[config.mk]
export PLATFORM = ihp-sg13g2
export DESIGN_NAME = fetch_inst_buffer
export DESIGN_NICKNAME = d
export VERILOG_FILES = /design/src/rtl/fetch_inst_buffer.sv
export SDC_FILE = /design/constraint.sdc
export NUM_CORES = 1
export LEC_CHECK = 0
export ABC_AREA = 1
export BUFFER_PORTS_ARGS = -buffer_cell sg13g2_buf_2
export CAP_MARGIN = 20
export CELL_PAD_IN_SITES_DETAIL_PLACEMENT = 1
export CELL_PAD_IN_SITES_GLOBAL_PLACEMENT = 2
export CORE_UTILIZATION = 39
export CTS_BUF_LIST = sg13g2_buf_4 sg13g2_buf_8 sg13g2_buf_16
export DETAILED_ROUTE_END_ITERATION = 7
export HOLD_SLACK_MARGIN = 0.1
export PLACE_DENSITY = 0.79
export SYNTH_ARGS = -nofsm -noshare
export SYNTH_HDL_FRONTEND = slang
export SYNTH_SLANG_ARGS = --single-unit
export TNS_END_PERCENT = 20
[constraint.sdc]
create_clock -name clk_i -period 1.5 [get_ports clk_i]
set_input_delay 0.075 -clock clk_i [delete_from_list [all_inputs] [get_ports clk_i]]
set_output_delay 0.075 -clock clk_i [all_outputs]
set_load 0.05 [all_outputs]
[src/rtl/fetch_inst_buffer.sv]
// rtl/fetch_inst_buffer.sv - fetch instruction buffer: 4-wide block fill, 2-wide in-order drain to decode
// Optional perf counters enabled by defining FETCH_PERF_CNT_EN.
`ifndef ADDR_LEN
`define ADDR_LEN 32
`endif
`ifndef INSN_LEN
`define INSN_LEN 32
`endif

module fetch_inst_buffer #(
  parameter int                    DEPTH    = 8,
  parameter int                    IBUF_SEL = 3,
  parameter logic [`ADDR_LEN-1:0]  RESET_PC = '0
) (
  input  logic                     clk_i,
  input  logic                     reset_i,
  output logic [`ADDR_LEN-1:0]     pc_o,
  input  logic [4*`INSN_LEN-1:0]   idata_i,
  input  logic                     stall_dp_i,
  input  logic                     redirect_i,
  input  logic [`ADDR_LEN-1:0]     redirect_pc_i,
  output logic [`INSN_LEN-1:0]     inst_1_o,
  output logic [`INSN_LEN-1:0]     inst_2_o,
  output logic [`ADDR_LEN-1:0]     pc_1_o,
  output logic [`ADDR_LEN-1:0]     pc_2_o,
  output logic                     inst_valid_1_o,
  output logic                     inst_valid_2_o,
`ifdef FETCH_PERF_CNT_EN
  output logic [31:0]              fetch_stall_cnt_o,
  output logic [31:0]              flush_cnt_o,
`endif
  output logic [IBUF_SEL:0]        ibuf_count_o
);

  localparam int CW = IBUF_SEL + 1;
  localparam logic [CW-1:0] ENQ_LIMIT = CW'(DEPTH - 4);

  logic [`INSN_LEN-1:0] insn_mem [DEPTH];
  logic [`ADDR_LEN-1:0] pc_mem   [DEPTH];
  logic [IBUF_SEL-1:0]  head, tail, head_nx;
  logic [CW-1:0]        count, count_nx;
  logic                 enq;
  logic [1:0]           deq;

  // Free space is judged on the start-of-cycle count; a same-cycle drain is not credited.
  assign enq     = !redirect_i && (count <= ENQ_LIMIT);
  assign head_nx = head + 1'b1;

  assign inst_valid_1_o = (count != '0);
  assign inst_valid_2_o = (count >= CW'(2));
  assign inst_1_o       = inst_valid_1_o ? insn_mem[head]    : '0;
  assign pc_1_o         = inst_valid_1_o ? pc_mem[head]      : '0;
  assign inst_2_o       = inst_valid_2_o ? insn_mem[head_nx] : '0;
  assign pc_2_o         = inst_valid_2_o ? pc_mem[head_nx]   : '0;
  assign ibuf_count_o   = count;

  assign deq      = stall_dp_i ? 2'd0 : ({1'b0, inst_valid_1_o} + {1'b0, inst_valid_2_o});
  assign count_nx = count + (enq ? CW'(4) : '0) - CW'(deq);

  always_ff @(posedge clk_i) begin
    if (enq) begin
      for (int k = 0; k < 4; k++) begin
        insn_mem[tail + IBUF_SEL'(k)] <= idata_i[k*`INSN_LEN +: `INSN_LEN];
        pc_mem[tail + IBUF_SEL'(k)]   <= pc_o + `ADDR_LEN'(4*k);
      end
    end
  end

  always_ff @(posedge clk_i or posedge reset_i) begin
    if (reset_i) begin
      pc_o  <= RESET_PC;
      head  <= '0;
      tail  <= '0;
      count <= '0;
    end else if (redirect_i) begin
      pc_o  <= redirect_pc_i & ~`ADDR_LEN'(3);
      head  <= '0;
      tail  <= '0;
      count <= '0;
    end else begin
      if (enq) begin
        tail <= tail + IBUF_SEL'(4);
        pc_o <= pc_o + `ADDR_LEN'(16);
      end
      head  <= head + IBUF_SEL'(deq);
      count <= count_nx;
    end
  end

`ifdef FETCH_PERF_CNT_EN
  // A redirect cycle counts as a flush only, never as a full-buffer stall.
  always_ff @(posedge clk_i or posedge reset_i) begin
    if (reset_i) begin
      fetch_stall_cnt_o <= '0;
      flush_cnt_o       <= '0;
    end else if (redirect_i) begin
      flush_cnt_o <= flush_cnt_o + 32'd1;
    end else if (!enq) begin
      fetch_stall_cnt_o <= fetch_stall_cnt_o + 32'd1;
    end
  end
`endif

  a_count_even: assert property (@(posedge clk_i) disable iff (reset_i) count[0] == 1'b0);
  a_count_max:  assert property (@(posedge clk_i) disable iff (reset_i) count <= CW'(DEPTH));

endmodule
; Word-level counts from Yosys, hierarchy flattened
; Memories as Yosys holds them, arrays and structs flattened.
; Cells that the tools add are included.
[totals]
regBits = 42
ram_bits = 512
n_memories = 2
[op_classes]
addsub = 13
n_lt_le_gt_ge = 2
muxes = 14
n_reduce_logical = 4
[memory_table]
columns = name, words, width, rd, rd_clocked_by_memory_dff, wr, line
row1 = insn_mem, 8, 32, 2, 0, 4, 38  ; logic [`INSN_LEN-1:0] insn_mem [DEPTH];
row2 = pc_mem, 8, 32, 2, 0, 4, 39  ; logic [`ADDR_LEN-1:0] pc_mem [DEPTH];
[op_table]
columns = operator, count
row1 = 2-to-1 mux 32 bit, 6
row2 = adder 32 x 4 -> 32 bit (second input constant), 2
row3 = adder 32 x 3 -> 32 bit (second input constant), 1
row4 = adder 32 x 5 -> 32 bit (second input constant), 1
row5 = 2-to-1 mux 3 bit, 4
row6 = adder 3 x 1 -> 3 bit (second input constant), 2
row7 = adder 3 x 2 -> 3 bit (second input constant), 2
row8 = adder 4 x 3 -> 4 bit, 1
row9 = >= comparator 4 x 2 -> 1 bit (second input constant), 1
row10 = less-or-equal comparator 4 x 3 -> 1 bit (second input constant), 1
row11 = 2-to-1 mux 4 bit, 1
row12 = nonzero test 4 bit, 1
row13 = subtractor 4 x 2 -> 4 bit, 1
row14 = adder 3 x 2 -> 3 bit, 1
row15 = adder 3 bit (second input constant), 1
row16 = adder 1 x 1 -> 2 bit, 1
row17 = 2-to-1 mux 1 bit, 2
row18 = 2-to-1 mux 2 bit, 1
row19 = nonzero test 2 bit, 1
row20 = logical AND 1 bit, 1
row21 = zero test 1 bit, 1

; Depth between registers and ports, before layout
; Gate-level depths: netlist of run 1.
[logic_depth]
word_depth = 6
ltp_mapped = 14
mapped_depth_nobuf = 10

; Worst setup path after synthesis of run 1
; Ideal clock, no wire load.
[synth_path]
path_kind = reg2out
from = register count[2] (netlist: ibuf_count_o[2])
to = output pc_1_o[26]
t_arrival_ns = 1.595
path_slack_ns = -0.170
stages_incl_launch_ff = 11
path_buffers = 4
path_cell_list = dfrbpq_1 > inv_1 > nand3_1 > buf_4 > nor2_1 > buf_2 > inv_1 > buf_2 > buf_1 > nand2_1 > a21oi_1
[synth_between]
elab_chain_cells = 2
[synth_lines]
columns = item, line
row1 = "start, declared", 41  ; logic [CW-1:0] count, count_nx;
row2 = "start signal, assigned", 86  ; count <= count_nx;
row3 = nonzero test 4 bit, 49  ; assign inst_valid_1_o = (count != '0);
row4 = via inst_valid_1_o, 26  ; output logic inst_valid_1_o,
row5 = 2-to-1 mux 32 bit, 52  ; assign pc_1_o = inst_valid_1_o ? pc_mem[head] : '0;
row6 = "end, declared", 24  ; output logic [`ADDR_LEN-1:0] pc_1_o,
; The timed path passes the listed nets, and every way through them passes these cells.

; Worst setup path in the final report of run 1
[layout_path]
from = register head[0]
to = output pc_1_o[12]
[layout_between]
elab_chain_cells = 2
[layout_lines]
columns = item, line
row1 = "start, declared", 40  ; logic [IBUF_SEL-1:0] head, tail, head_nx;
row2 = "start signal, assigned", 85  ; head <= head + IBUF_SEL'(deq);
row3 = memory (8 x 32 bit), n/a
row4 = 2-to-1 mux 32 bit, 52
; Every way passes these cells.

==> out/qor.tcl, run 1 <==
set qor(run_status) {finished, violations left}
set qor(violations) {max-fanout violations, negative setup slack}
set qor(max_cap_violations) 0
set qor(worst_path_dominant_cell_family) {buffers and inverters}
set qor(fillers) 8492
set qor(floorplan.rows) 96
set qor(area_delta_synth_final_pct) 45.4
set qor(power.leakage_uw) 3.77
set qor(n_antenna_cell) 0
set qor(io_buffer_count) 321
set qor(grt_antenna_before_repair) 0
set qor(fanout_violations) 1
set qor(critical-path-slowest-cell) {sg13g2_a221oi_1}
set qor(global_route_wire_length_before_repair_um) 232000
set qor(postRouteWirelength_um) 160000
set qor(top_level_ports) 330
set qor(post_synth.cell_area_avg_um2) 15.8
set qor(place_inst) 4484
set qor(cts.reportedPaths.clkPinSlew_ns) 0.03
set qor(routed-via-count) 28819
set qor(fp.dieW_um) 400
set qor(yosysSeqAreaShare) 0.501
set qor(top_signal_layer_used) {Metal5}
set qor(fin_nets) 4943
set qor(critical_path.n_buffers_inverters) 7
set qor(power.switching_uw) 27400
set qor(drt-wirelength-per-cell_um) 33.5
set qor(routedLengthmetal2_um) 83200
set qor(detailed_router_s_first_iteration_violation_count) 1952
set qor(grt_usage) 0.126
set qor(cell_internal_pwr_uw) 54600
set qor(fraction_of_layout_instances_using_a_drive_strength_above_1) 0.217
set qor(grt_setup_unrepaired) {yes}
set qor(p_sw_frac) 0.334
set qor(place.gp.congestion) 0.525
set qor(timing.final.crit_share) 1.17
set qor(max_fanout_on_critical_path) 8
set qor(hold_path_class) {primary input to async pin}
set qor(cp_slowest_stage_delay_ns) 0.26
set qor(critical_path.cell_chain) {nand2_2 > inv_4 > buf_16 > buf_16 > buf_16 > buf_8 > nand2_2 > nand2_2 > a221oi_1 > a221oi_1 > buf_2 > buf_8}
set qor(post_drt_via_cell_ratio) 6.02
set qor(start_kind) {flop}
set qor(clock-sinks) 530
set qor(worst_clock_skew_ns) 0.0100
set qor(initial_core_util) 0.392
set qor(postSynth.topFlopCell) {sg13g2_dfrbpq_1}
set qor(tritoncts) {built}
set qor(ff2ff_path_depth) 10
set qor(drtPass1Iterations) 5
set qor(grt_start_max_net_pins) 17
set qor(timing.slew.headroom) 0.872
set qor(via_count_of_the_first_global_routing_pass) 30154
set qor(total_power_uw) 82000
set qor(powerDensity_nw_per_um2) 1090
set qor(finalHoldViolations) 0
set qor(max-vdd-ir-drop_v) 0.0247
set qor(worstPathRequired_ns) 1.42
set qor(share_clk_of_total_power) 0.173
set qor(critical_path.reg2reg.startpoint) {pc_o[4]$_DFFE_PP0P_}
set qor(dp.final_hpwl_um) 123000
set qor(die_area_um2) 160000
set qor(cp-end-kind) {primary output}
set qor(achievable-frequency_ghz) 0.570
set qor(clock_latency_ns) 0.34
set qor(routed-wl-metal3_um) 72700
set qor(syn-cell-area_um2) 51800
set qor(h_tree_depth) 4
set qor(share_seq_of_total_power) 0.389
set qor(synth.ff_latch_count) 530
set qor(synth.yosys.warnings) 1
set qor(floorplan.die.height_um) 400
set qor(min_period_ns) 1.75
set qor(placeableCoreArea_um2) 132000
set qor(netlist-cell-type-count) 36
set qor(syn-instance-count) 3291
set qor(clockRootBuffer) {sg13g2_buf_16}
set qor(finalSetupTns_ns) -15.20
set qor(wl_metal4_um) 4540
set qor(cts_made_buffers) 84
set qor(slew_viol_final) 0
set qor(post-route-drc-count) 0
set qor(grt-ovfl-total) 0
set qor(critical_path_class) {flop to primary output}
set qor(timing_worst_slew_pin_value_ns) 0.320
set qor(worst_slack_ns) -0.253
set qor(well_tap_count) 0
set qor(crit_cells) 12
set qor(cts_buffer_depth) 3
set qor(portion_of_total_power_attributed_to_combinational_logic) 0.438
set qor(launching_element_of_the_worst_setup_path) {head[0]$_DFF_PP0_}
set qor(post_drt_antenna_nets) 0
set qor(worst-endpoint-arrival_ns) 1.68
set qor(setup-violations-final) 127
set qor(post_layout_nonfiller_instances) 4791
path summary, 6_finish.rpt:
check	end	slack, ns
max	pc_1_o[12]	-0.25
min reg2reg	pc_mem[2][3]$_DFFE_PP_	0.31
min in group clk_i	pc_o[3]$_DFFE_PP0P_	0.28
min	pc_o[26]$_DFFE_PP0P_	0.22
max in group asynchronous	head[2]$_DFF_PP0_	1.02
max reg2reg	pc_mem[2][31]$_DFFE_PP_	-0.05
worst reg2reg max path, delay by kind of cell, from the launching register on:
family                 cells  stage delay (ns)
buffers and inverters      2             0.27
DFF                        1             0.19
and+or+nand+nor            8             0.98
sequential cells by signal (all words and copies together), names as in the netlist:
name,cells
pc_o,30
pc_mem,236
ibuf_count_o,4
insn_mem,256
tail,1
head,3
Yosys cell counts, drive strengths merged, types with 10 or more instances:
cell	count	area share
and2	29	0.0051
mux2	71	0.025
nor3	11	0.0025
a22oi	384	0.080
nand3	205	0.036
nand2	293	0.042
nor2b	11	0.0021
nand4	14	0.0029
xnor2	57	0.016
a21oi	464	0.081
and3	53	0.013
nor2	434	0.062
o21ai	51	0.0089
nand2b	10	0.0018
dfrbpq	530	0.50
buf	314	0.060
inv	226	0.024
a221oi	114	0.032
power by group through the flow:
stage                     registers [uW]  logic [uW]  clock network [uW]
after CTS                          31800       34100               14300
after global placement             31700       28200                   0
after detailed placement           31900       28700                   0
after global routing               32400       38500               14800
final                              31900       35900               14200
after floorplan                    30700       17200                   0
metal layers:
| metal | vias to the layer above | global-route usage |
|---|---|---|
| Metal5 | - | 0 |
| Metal4 | 2 | 0.00139 |
| Metal2 | 13597 | 0.302 |
| Metal1 | 14515 | - |
| Metal3 | 705 | 0.209 |
layout make-up:
type	count	area, um^2	share of cell area
inverters	226	1300	0.0173
multi-input cells	2219	21900	0.290
tie cells	498	3610	0.0479
clock buffers	98	4450	0.0590
repair buffers	1220	18200	0.241
flip-flops and latches	530	26000	0.345
cells in the final DEF, fill, tap and decap left out, drive strengths merged, types with 57 or more instances in the layout:
cell type and count:
dfrbpq 530, a21oi 464, nor2 434, inv 226, dlygate4sd3 164, a22oi 384, tiehi 492, mux2 71
nand3 205, a221oi 114, buf 1154, nand2 293, xnor2 57
timing repair:
action                     CTS  global route
hold buffers               164             0
setup buffers               15            38
setup endpoints to repair  156           256
pin swaps                   64            56
resized for setup          465           241
hold endpoints to repair   288             0
kinds of logic (layout without fill, tap and decap cells):
kind of cell	count (synthesis)	count (layout)	synth area share
AOI/OAI and AO/OA	1021	1021	0.205
DFF	530	530	0.501
muxes	71	71	0.0249
and+or+nand+nor	1069	1069	0.169
buffers and inverters	540	1544	0.0838
other	2	498	0.000280
xor gates and xnor gates	58	58	0.0162
through the flow:
step            util  area [um^2]  hold WS [ns]  worst slack [ns]
2_1_floorplan      -        55500         0.174           -0.0148
4_1_cts        0.556        73500         0.165            -0.311
6_report       0.570        75400         0.219            -0.253
3_5_place_dp   0.478        63200         0.257            -0.497
3_3_place_gp   0.478        63200         0.255           -0.0925
5_1_grt        0.570        75400         0.187            -0.397
No activity file was read; power rests on OpenSTA's default activity.
==> run 2: changes to the inputs <==
- GPL_TIMING_DRIVEN: unset -> 0
==> run 2 against run 1 <==
Compared with the run above: the flow still finishes with violations (max-fanout violations, negative setup slack); fmax decreased by 25%; worst hold slack improved by 0.0016 ns; clock skew increased by 0.0059 ns; total power increased by 12%; design area increased by 5.6%; die area unchanged; critical endpoint is now pc_2_o[24]; core utilization increased by 3.2 points.
==> out/qor.tcl, run 2 (synthesis results as in run 1) <==
set qor(area_delta_synth_final_pct) 53.6 ;# was 45.4%
set qor(routedLengthmetal2_um) 113000 ;# was 83,200 um
set qor(global_route_wire_length_before_repair_um) 358000 ;# was 232,000 um
set qor(clock-sinks) 530 ;# unchanged
set qor(finalSetupTns_ns) -83.24 ;# was -15.20 ns
set qor(detailed_router_s_first_iteration_violation_count) 4668 ;# was 1,952
set qor(total_power_uw) 91700 ;# was 82,000 uW
set qor(critical-path-slowest-cell) {sg13g2_a221oi_1} ;# unchanged
set qor(power.leakage_uw) 3.65 ;# was 3.77 uW
set qor(timing_worst_slew_pin_value_ns) 0.575 ;# was 0.320 ns
set qor(io_buffer_count) 320 ;# was 321
set qor(fanout_violations) 1 ;# unchanged
set qor(postLayoutCoreUtil) 0.602 ;# was 0.570
set qor(max-vdd-ir-drop_v) 0.0331 ;# was 0.0247 V
set qor(cp_slowest_stage_delay_ns) 0.46 ;# was 0.26 ns
set qor(floorplan.die.height_um) 400 ;# unchanged
set qor(clock_latency_ns) 0.36 ;# was 0.34 ns
set qor(grt_usage) 0.218 ;# was 0.126
set qor(routed-wl-metal3_um) 121000 ;# was 72,700 um
set qor(h_tree_depth) 4 ;# unchanged
set qor(powerDensity_nw_per_um2) 1150 ;# was 1090 nW/um^2
set qor(fillers) 8192 ;# was 8,492
set qor(floorplan.rows) 96 ;# unchanged
set qor(place.gp.congestion) 0.539 ;# was 0.525
set qor(worst_slack_ns) -0.846 ;# was -0.253 ns
set qor(grt_setup_unrepaired) {yes} ;# unchanged
set qor(clockRootBuffer) {sg13g2_buf_16} ;# unchanged
set qor(post_drt_via_cell_ratio) 7.42 ;# was 6.02
set qor(critical_path.cell_chain) {buf_8 > nand2_2 > buf_1 > nor2_2 > nor2_2 > buf_8 > inv_8 > buf_1 > buf_4 > buf_16 > a221oi_1 > a221oi_1 > buf_4} ;# was nand2_2 > inv_4 > buf_16 > buf_16 > buf_16 > buf_8 > nand2_2 > nand2_2 > a221oi_1 > a221oi_1 > buf_2 > buf_8
set qor(grt_antenna_before_repair) 0 ;# unchanged
set qor(mostFrequentLayoutCell) {sg13g2_dfrbpq_1} ;# unchanged
set qor(drtPass1Iterations) 8 ;# was 5
set qor(cp-end-kind) {primary output} ;# unchanged
set qor(cts.reportedPaths.clkPinSlew_ns) 0.03 ;# about the same
set qor(setup-violations-final) 365 ;# was 127
set qor(grt-ovfl-total) 0 ;# unchanged
set qor(post_drt_antenna_nets) 0 ;# unchanged
set qor(die_area_um2) 160000 ;# unchanged
set qor(fp.dieW_um) 400 ;# unchanged
set qor(start_kind) {flop} ;# unchanged
set qor(slew_viol_final) 0 ;# unchanged
set qor(post_layout_nonfiller_instances) 4809 ;# was 4,791
set qor(cts_made_buffers) 84 ;# unchanged
set qor(worstPathRequired_ns) 1.42 ;# about the same
set qor(hold_path_class) {primary input to async pin} ;# unchanged
set qor(critical_path_class) {flop to primary output} ;# unchanged
set qor(placeableCoreArea_um2) 132000 ;# unchanged
set qor(initial_core_util) 0.392 ;# unchanged
set qor(fraction_of_layout_instances_using_a_drive_strength_above_1) 0.257 ;# was 0.217
set qor(place_inst) 4378 ;# was 4,484
set qor(timing.final.crit_share) 1.56 ;# was 1.17
set qor(reg_top3) {insn_mem: 256 flops, pc_mem: 236 flops, pc_o: 30 flops} ;# unchanged
set qor(worst-endpoint-arrival_ns) 2.27 ;# was 1.68 ns
set qor(wl_metal4_um) 44800 ;# was 4540 um
set qor(preCtsSetupSlack_ns) -1.63 ;# was -0.497 ns
set qor(top_level_ports) 330 ;# unchanged
set qor(multi_input_area_um2) 22000 ;# was 21,900 um^2
set qor(min_period_ns) 2.35 ;# was 1.75 ns
set qor(fin_nets) 4961 ;# was 4,943
set qor(max_fanout_on_critical_path) 8 ;# unchanged
set qor(largest_register_ff_count) 256 ;# unchanged
set qor(final_cell_mix) {sg13g2_dfrbpq_1, sg13g2_tiehi, sg13g2_a21oi_1} ;# unchanged
set qor(finalHoldViolations) 0 ;# unchanged
set qor(violations) {max-fanout violations, negative setup slack} ;# unchanged
set qor(grt_start_max_net_pins) 17 ;# unchanged
set qor(drt-wirelength-per-cell_um) 59.6 ;# was 33.5 um
set qor(cts_buffer_depth) 3 ;# unchanged
set qor(max_cap_violations) 0 ;# unchanged
set qor(routed-via-count) 35674 ;# was 28.8k
set qor(achievable-frequency_ghz) 0.426 ;# was 0.570 GHz
set qor(worst_clock_skew_ns) 0.0159 ;# was 0.0100 ns
set qor(dp.final_hpwl_um) 207000 ;# was 123,000 um
set qor(tritoncts) {built} ;# unchanged
set qor(register_area_um2) 26000 ;# about the same
set qor(post-route-drc-count) 0 ;# unchanged
set qor(run_status) {finished, violations left} ;# unchanged
set qor(postRouteWirelength_um) 287000 ;# was 160,000 um
set qor(via_count_of_the_first_global_routing_pass) 33127 ;# was 30.2k
set qor(timing.slew.headroom) 0.771 ;# was 0.872
set qor(registers.top_by_ff_count) {insn_mem} ;# unchanged
set qor(well_tap_count) 0 ;# unchanged
set qor(n_antenna_cell) 0 ;# unchanged
==> run 2: stage by stage <==
step	hold slack [ns]	area, um^2
final	0.220	79600
after global routing	0.179	79600
after CTS	0.205	76200
after detailed placement	0.247	60300
after global placement	0.245	58400
after floorplan	0.174	55500
==> run 2: timing repair <==
item | 4_1_cts | 5_1_grt
hold endpoints to repair | 291 | 0
setup buffers | 93 | 100
hold buffers | 160 | 0
endpoints found under the setup margin | 638 | 645
gates resized for setup | 1155 | 436
pin swaps | 138 | 116
cloned | 0 | 0
==> run 2: final timing paths <==
path | startpoint | to | cells past startpoint | slack [ns]
worst max-delay path | head[1]$_DFF_PP0_ | pc_2_o[24] | 13 | -0.85
worst min-delay path | reset_i | pc_o[24]$_DFFE_PP0P_ | 3 | 0.22
worst max register to register | ibuf_count_o[1]$_DFF_PP0_ | pc_mem[4][11]$_DFFE_PP_ | 14 | -0.28
worst min register to register | ibuf_count_o[0]$_DFF_PP0_ | ibuf_count_o[0]$_DFF_PP0_ | 2 | 0.30
max in group asynchronous | reset_i | ibuf_count_o[3]$_DFF_PP0_ | 4 | 0.86
min in group clk_i | redirect_pc_i[9] | pc_o[9]$_DFFE_PP0P_ | 4 | 0.27
==> run 2: layout make-up <==
class,instances,area share
repair buffers,938,0.211
plain buffers,300,0.0690
tie cells,498,0.0454
multi-input cells,2219,0.276
flip-flops and latches,530,0.327
clock buffers,98,0.0558
inverters,226,0.0168
==> run 2: critical path, delay by kind of cell (launching register included) <==
family                 cells  cell delay, ns
DFF                        1            0.19
AOI/OAI and AO/OA          2            0.51
and+or+nand+nor            3            0.23
buffers and inverters      8            0.98
==> run 2: routing by layer <==
metal / up-vias / global-route usage / share of wire
Metal5: - / 0.0133 / 0.025
Metal4: 479 / 0.0672 / 0.16
Metal2: 17154 / 0.459 / 0.39
Metal3: 3460 / 0.348 / 0.42
Metal1: 14581 / - / -
==> run 2: power by group <==
group          internal, uW  switching (uW)  total [uW]
Combinational         18400           26100       44600
Sequential            28100            4390       32500
Clock                  9480            5100       14600
==> run 3: changes to the inputs <==
- MAX_ROUTING_LAYER: unset -> Metal4
==> run 3 against run 2 <==
Compared with the run above: the flow still finishes with violations (max-fanout violations, negative setup slack); core utilization is 0.17 points higher; clock skew rose by 0.032 ns; wire length grew 1.2%; sequential power about the same; worst hold slack improved by 0.0021 ns; flip-flop and latch count is the same.
==> out/qor.tcl, run 3 (synthesis results as in run 1) <==
set qor(powerDensity_nw_per_um2) 1160 ;# was 1150 nW/um^2
set qor(registers.top_by_ff_count) {insn_mem} ;# unchanged
set qor(cts_buffer_depth) 3 ;# unchanged
set qor(clockRootBuffer) {sg13g2_buf_16} ;# unchanged
set qor(critical_path.cell_chain) {buf_8 > nand2_2 > inv_2 > buf_8 > nor2_2 > nor2_2 > buf_8 > inv_8 > buf_16 > buf_16 > buf_16 > buf_1 > buf_8 > a221oi_1 > a21oi_2 > buf_8} ;# was buf_8 > nand2_2 > buf_1 > nor2_2 > nor2_2 > buf_8 > inv_8 > buf_1 > buf_4 > buf_16 > a221oi_1 > a221oi_1 > buf_4
set qor(max_fanout_on_critical_path) 7 ;# was 8
set qor(final_cell_mix) {sg13g2_dfrbpq_1, sg13g2_tiehi, sg13g2_a21oi_1} ;# unchanged
set qor(fin_nets) 4968 ;# was 4,961
set qor(io_buffer_count) 320 ;# unchanged
set qor(well_tap_count) 0 ;# unchanged
set qor(grt_usage) 0.301 ;# was 0.218
set qor(via_count_of_the_first_global_routing_pass) 33495 ;# was 33.1k
set qor(post-route-drc-count) 0 ;# unchanged
set qor(floorplan.rows) 96 ;# unchanged
set qor(drtPass1Iterations) 5 ;# was 8
set qor(slew_viol_final) 0 ;# unchanged
set qor(placed_area_um2) 60300 ;# unchanged
set qor(post_layout_nonfiller_instances) 4816 ;# was 4,809
set qor(worst-endpoint-arrival_ns) 2.18 ;# was 2.27 ns
set qor(grt_antenna_before_repair) 0 ;# unchanged
set qor(critical_path_class) {flop to primary output} ;# unchanged
set qor(worstPathRequired_ns) 1.42 ;# about the same
set qor(dp.final_hpwl_um) 207000 ;# unchanged
set qor(grt_start_max_net_pins) 17 ;# unchanged
set qor(top_level_ports) 330 ;# unchanged
set qor(register_area_um2) 26000 ;# about the same
set qor(critical_path.n_buffers_inverters) 11 ;# was 8
set qor(fp.dieW_um) 400 ;# unchanged
set qor(grt_setup_unrepaired) {yes} ;# unchanged
set qor(grt-ovfl-total) 0 ;# unchanged
set qor(worst_clock_skew_ns) 0.0480 ;# was 0.0159 ns
set qor(reg_top3) {insn_mem: 256 flops, pc_mem: 236 flops, pc_o: 30 flops} ;# unchanged
set qor(post-route-cell-area_um2) 79900 ;# was 79,600 um^2
set qor(global_route_wire_length_before_repair_um) 362000 ;# was 358,000 um
set qor(finalHoldViolations) 0 ;# unchanged
set qor(n_antenna_cell) 0 ;# unchanged
set qor(start_kind) {flop} ;# unchanged
set qor(fillers) 8190 ;# was 8,192
set qor(routed-via-count) 36704 ;# was 35.7k
set qor(timing.final.crit_share) 1.50 ;# was 1.56
set qor(largest_register_ff_count) 256 ;# unchanged
set qor(initial_core_util) 0.392 ;# unchanged
set qor(hold_path_class) {primary input to async pin} ;# unchanged
set qor(place_inst) 4378 ;# unchanged
set qor(die_area_um2) 160000 ;# unchanged
set qor(max_cap_violations) 0 ;# unchanged
set qor(mostFrequentLayoutCell) {sg13g2_dfrbpq_1} ;# unchanged
set qor(timing_worst_slew_pin_value_ns) 0.517 ;# was 0.575 ns
set qor(violations) {max-fanout violations, negative setup slack} ;# unchanged
set qor(worst_path_dominant_cell_family) {buffers and inverters} ;# unchanged
set qor(critical-path-slowest-cell) {sg13g2_a21oi_2} ;# was sg13g2_a221oi_1
set qor(critPathMostFrequentCell) {sg13g2_buf_8}
set qor(detailed_router_s_first_iteration_violation_count) 5538 ;# was 4,668
set qor(postRouteWirelength_um) 290000 ;# was 287,000 um
set qor(cp_slowest_stage_delay_ns) 0.28 ;# was 0.46 ns
set qor(tritoncts) {built} ;# unchanged
set qor(total_power_uw) 92400 ;# was 91,700 uW
set qor(power.leakage_uw) 3.64 ;# was 3.65 uW
set qor(timing.slew.headroom) 0.794 ;# was 0.771
set qor(multi_input_area_um2) 22000 ;# about the same
set qor(clock_latency_ns) 0.38 ;# was 0.36 ns
set qor(post_drt_antenna_nets) 0 ;# unchanged
set qor(achievable-frequency_ghz) 0.444 ;# was 0.426 GHz
set qor(floorplan.die.height_um) 400 ;# unchanged
set qor(area_delta_synth_final_pct) 54.0 ;# was 53.6%
set qor(cp-end-kind) {primary output} ;# unchanged
set qor(min_period_ns) 2.25 ;# was 2.35 ns
set qor(drt-wirelength-per-cell_um) 60.2 ;# was 59.6 um
set qor(run_status) {finished, violations left} ;# unchanged
set qor(max-vdd-ir-drop_v) 0.0240 ;# was 0.0331 V
set qor(fraction_of_layout_instances_using_a_drive_strength_above_1) 0.259 ;# was 0.257
set qor(setup-violations-final) 312 ;# was 365
set qor(h_tree_depth) 4 ;# unchanged
set qor(fanout_violations) 1 ;# unchanged
set qor(cts.reportedPaths.clkPinSlew_ns) 0.03 ;# about the same
set qor(worst_slack_ns) -0.754 ;# was -0.846 ns
set qor(cts_made_buffers) 84 ;# unchanged
set qor(placeableCoreArea_um2) 132000 ;# unchanged
set qor(clock-sinks) 530 ;# unchanged
set qor(post_drt_via_cell_ratio) 7.62 ;# was 7.42
set qor(place.gp.congestion) 0.671 ;# was 0.539
## run 3: metrics by stage
stage	TNS [ns]	utilization	worst slack, ns	hold WS [ns]
finish	-74.29	0.604	-0.754	0.222
global route	-89.36	0.604	-0.846	0.0916
CTS	-259.32	0.577	-0.659	0.205
detailed placement	-614.74	0.456	-1.63	0.247
global placement	-155.55	0.441	-0.895	0.245
floorplan	-0.202	-	-0.0148	0.174
## run 3: final timing paths
path | endpoint | slack (ns) | from | cells after the start
min | pc_o[27]$_DFFE_PP0P_ | 0.22 | reset_i | 3
min reg2reg | ibuf_count_o[0]$_DFF_PP0_ | 0.31 | ibuf_count_o[0]$_DFF_PP0_ | 2
max in group asynchronous | tail[2]$_DFFE_PP0P_ | 0.85 | reset_i | 4
min in group clk_i | pc_o[9]$_DFFE_PP0P_ | 0.27 | redirect_pc_i[9] | 4
max | inst_2_o[8] | -0.75 | head[1]$_DFF_PP0_ | 16
max reg2reg | pc_mem[6][12]$_DFFE_PP_ | -0.23 | ibuf_count_o[0]$_DFF_PP0_ | 14
## run 3: what timing repair did
item,4_1_cts,5_1_grt
pin swaps,138,109
endpoints found under the setup margin,638,645
hold buffers,160,0
setup buffers,93,108
gates resized for setup,1155,473
endpoints found under the hold margin,291,0
## run 3: final cells by class
class / instances / share of cell area
Tie cell: 498 / 0.0453
Timing Repair Buffer: 944 / 0.212
Sequential cell: 530 / 0.326
Multi-Input combinational cell: 2219 / 0.276
Buffer: 301 / 0.0690
Inverter: 226 / 0.0168
Clock buffer: 98 / 0.0557
## run 3: layer usage
| metal | routed length, um | share of wire | vias up | global-route usage |
|---|---|---|---|---|
| Metal1 | - | - | 14587 | - |
| Metal2 | 118000 | 0.41 | 18171 | 0.491 |
| Metal3 | 130000 | 0.45 | 3946 | 0.364 |
| Metal4 | 42100 | 0.15 | 0 | 0.0336 |
| Metal5 | 0 | 0 | - | - |
## run 3: worst min-delay path: cells and delay by family
family	cells	cell delay, ns
buffers and inverters	3	0.35
## run 3: report_power, final
group | internal, uW | switching (uW)
Sequential | 28100 | 4440
Clock | 9490 | 5200
Combinational | 18600 | 26600
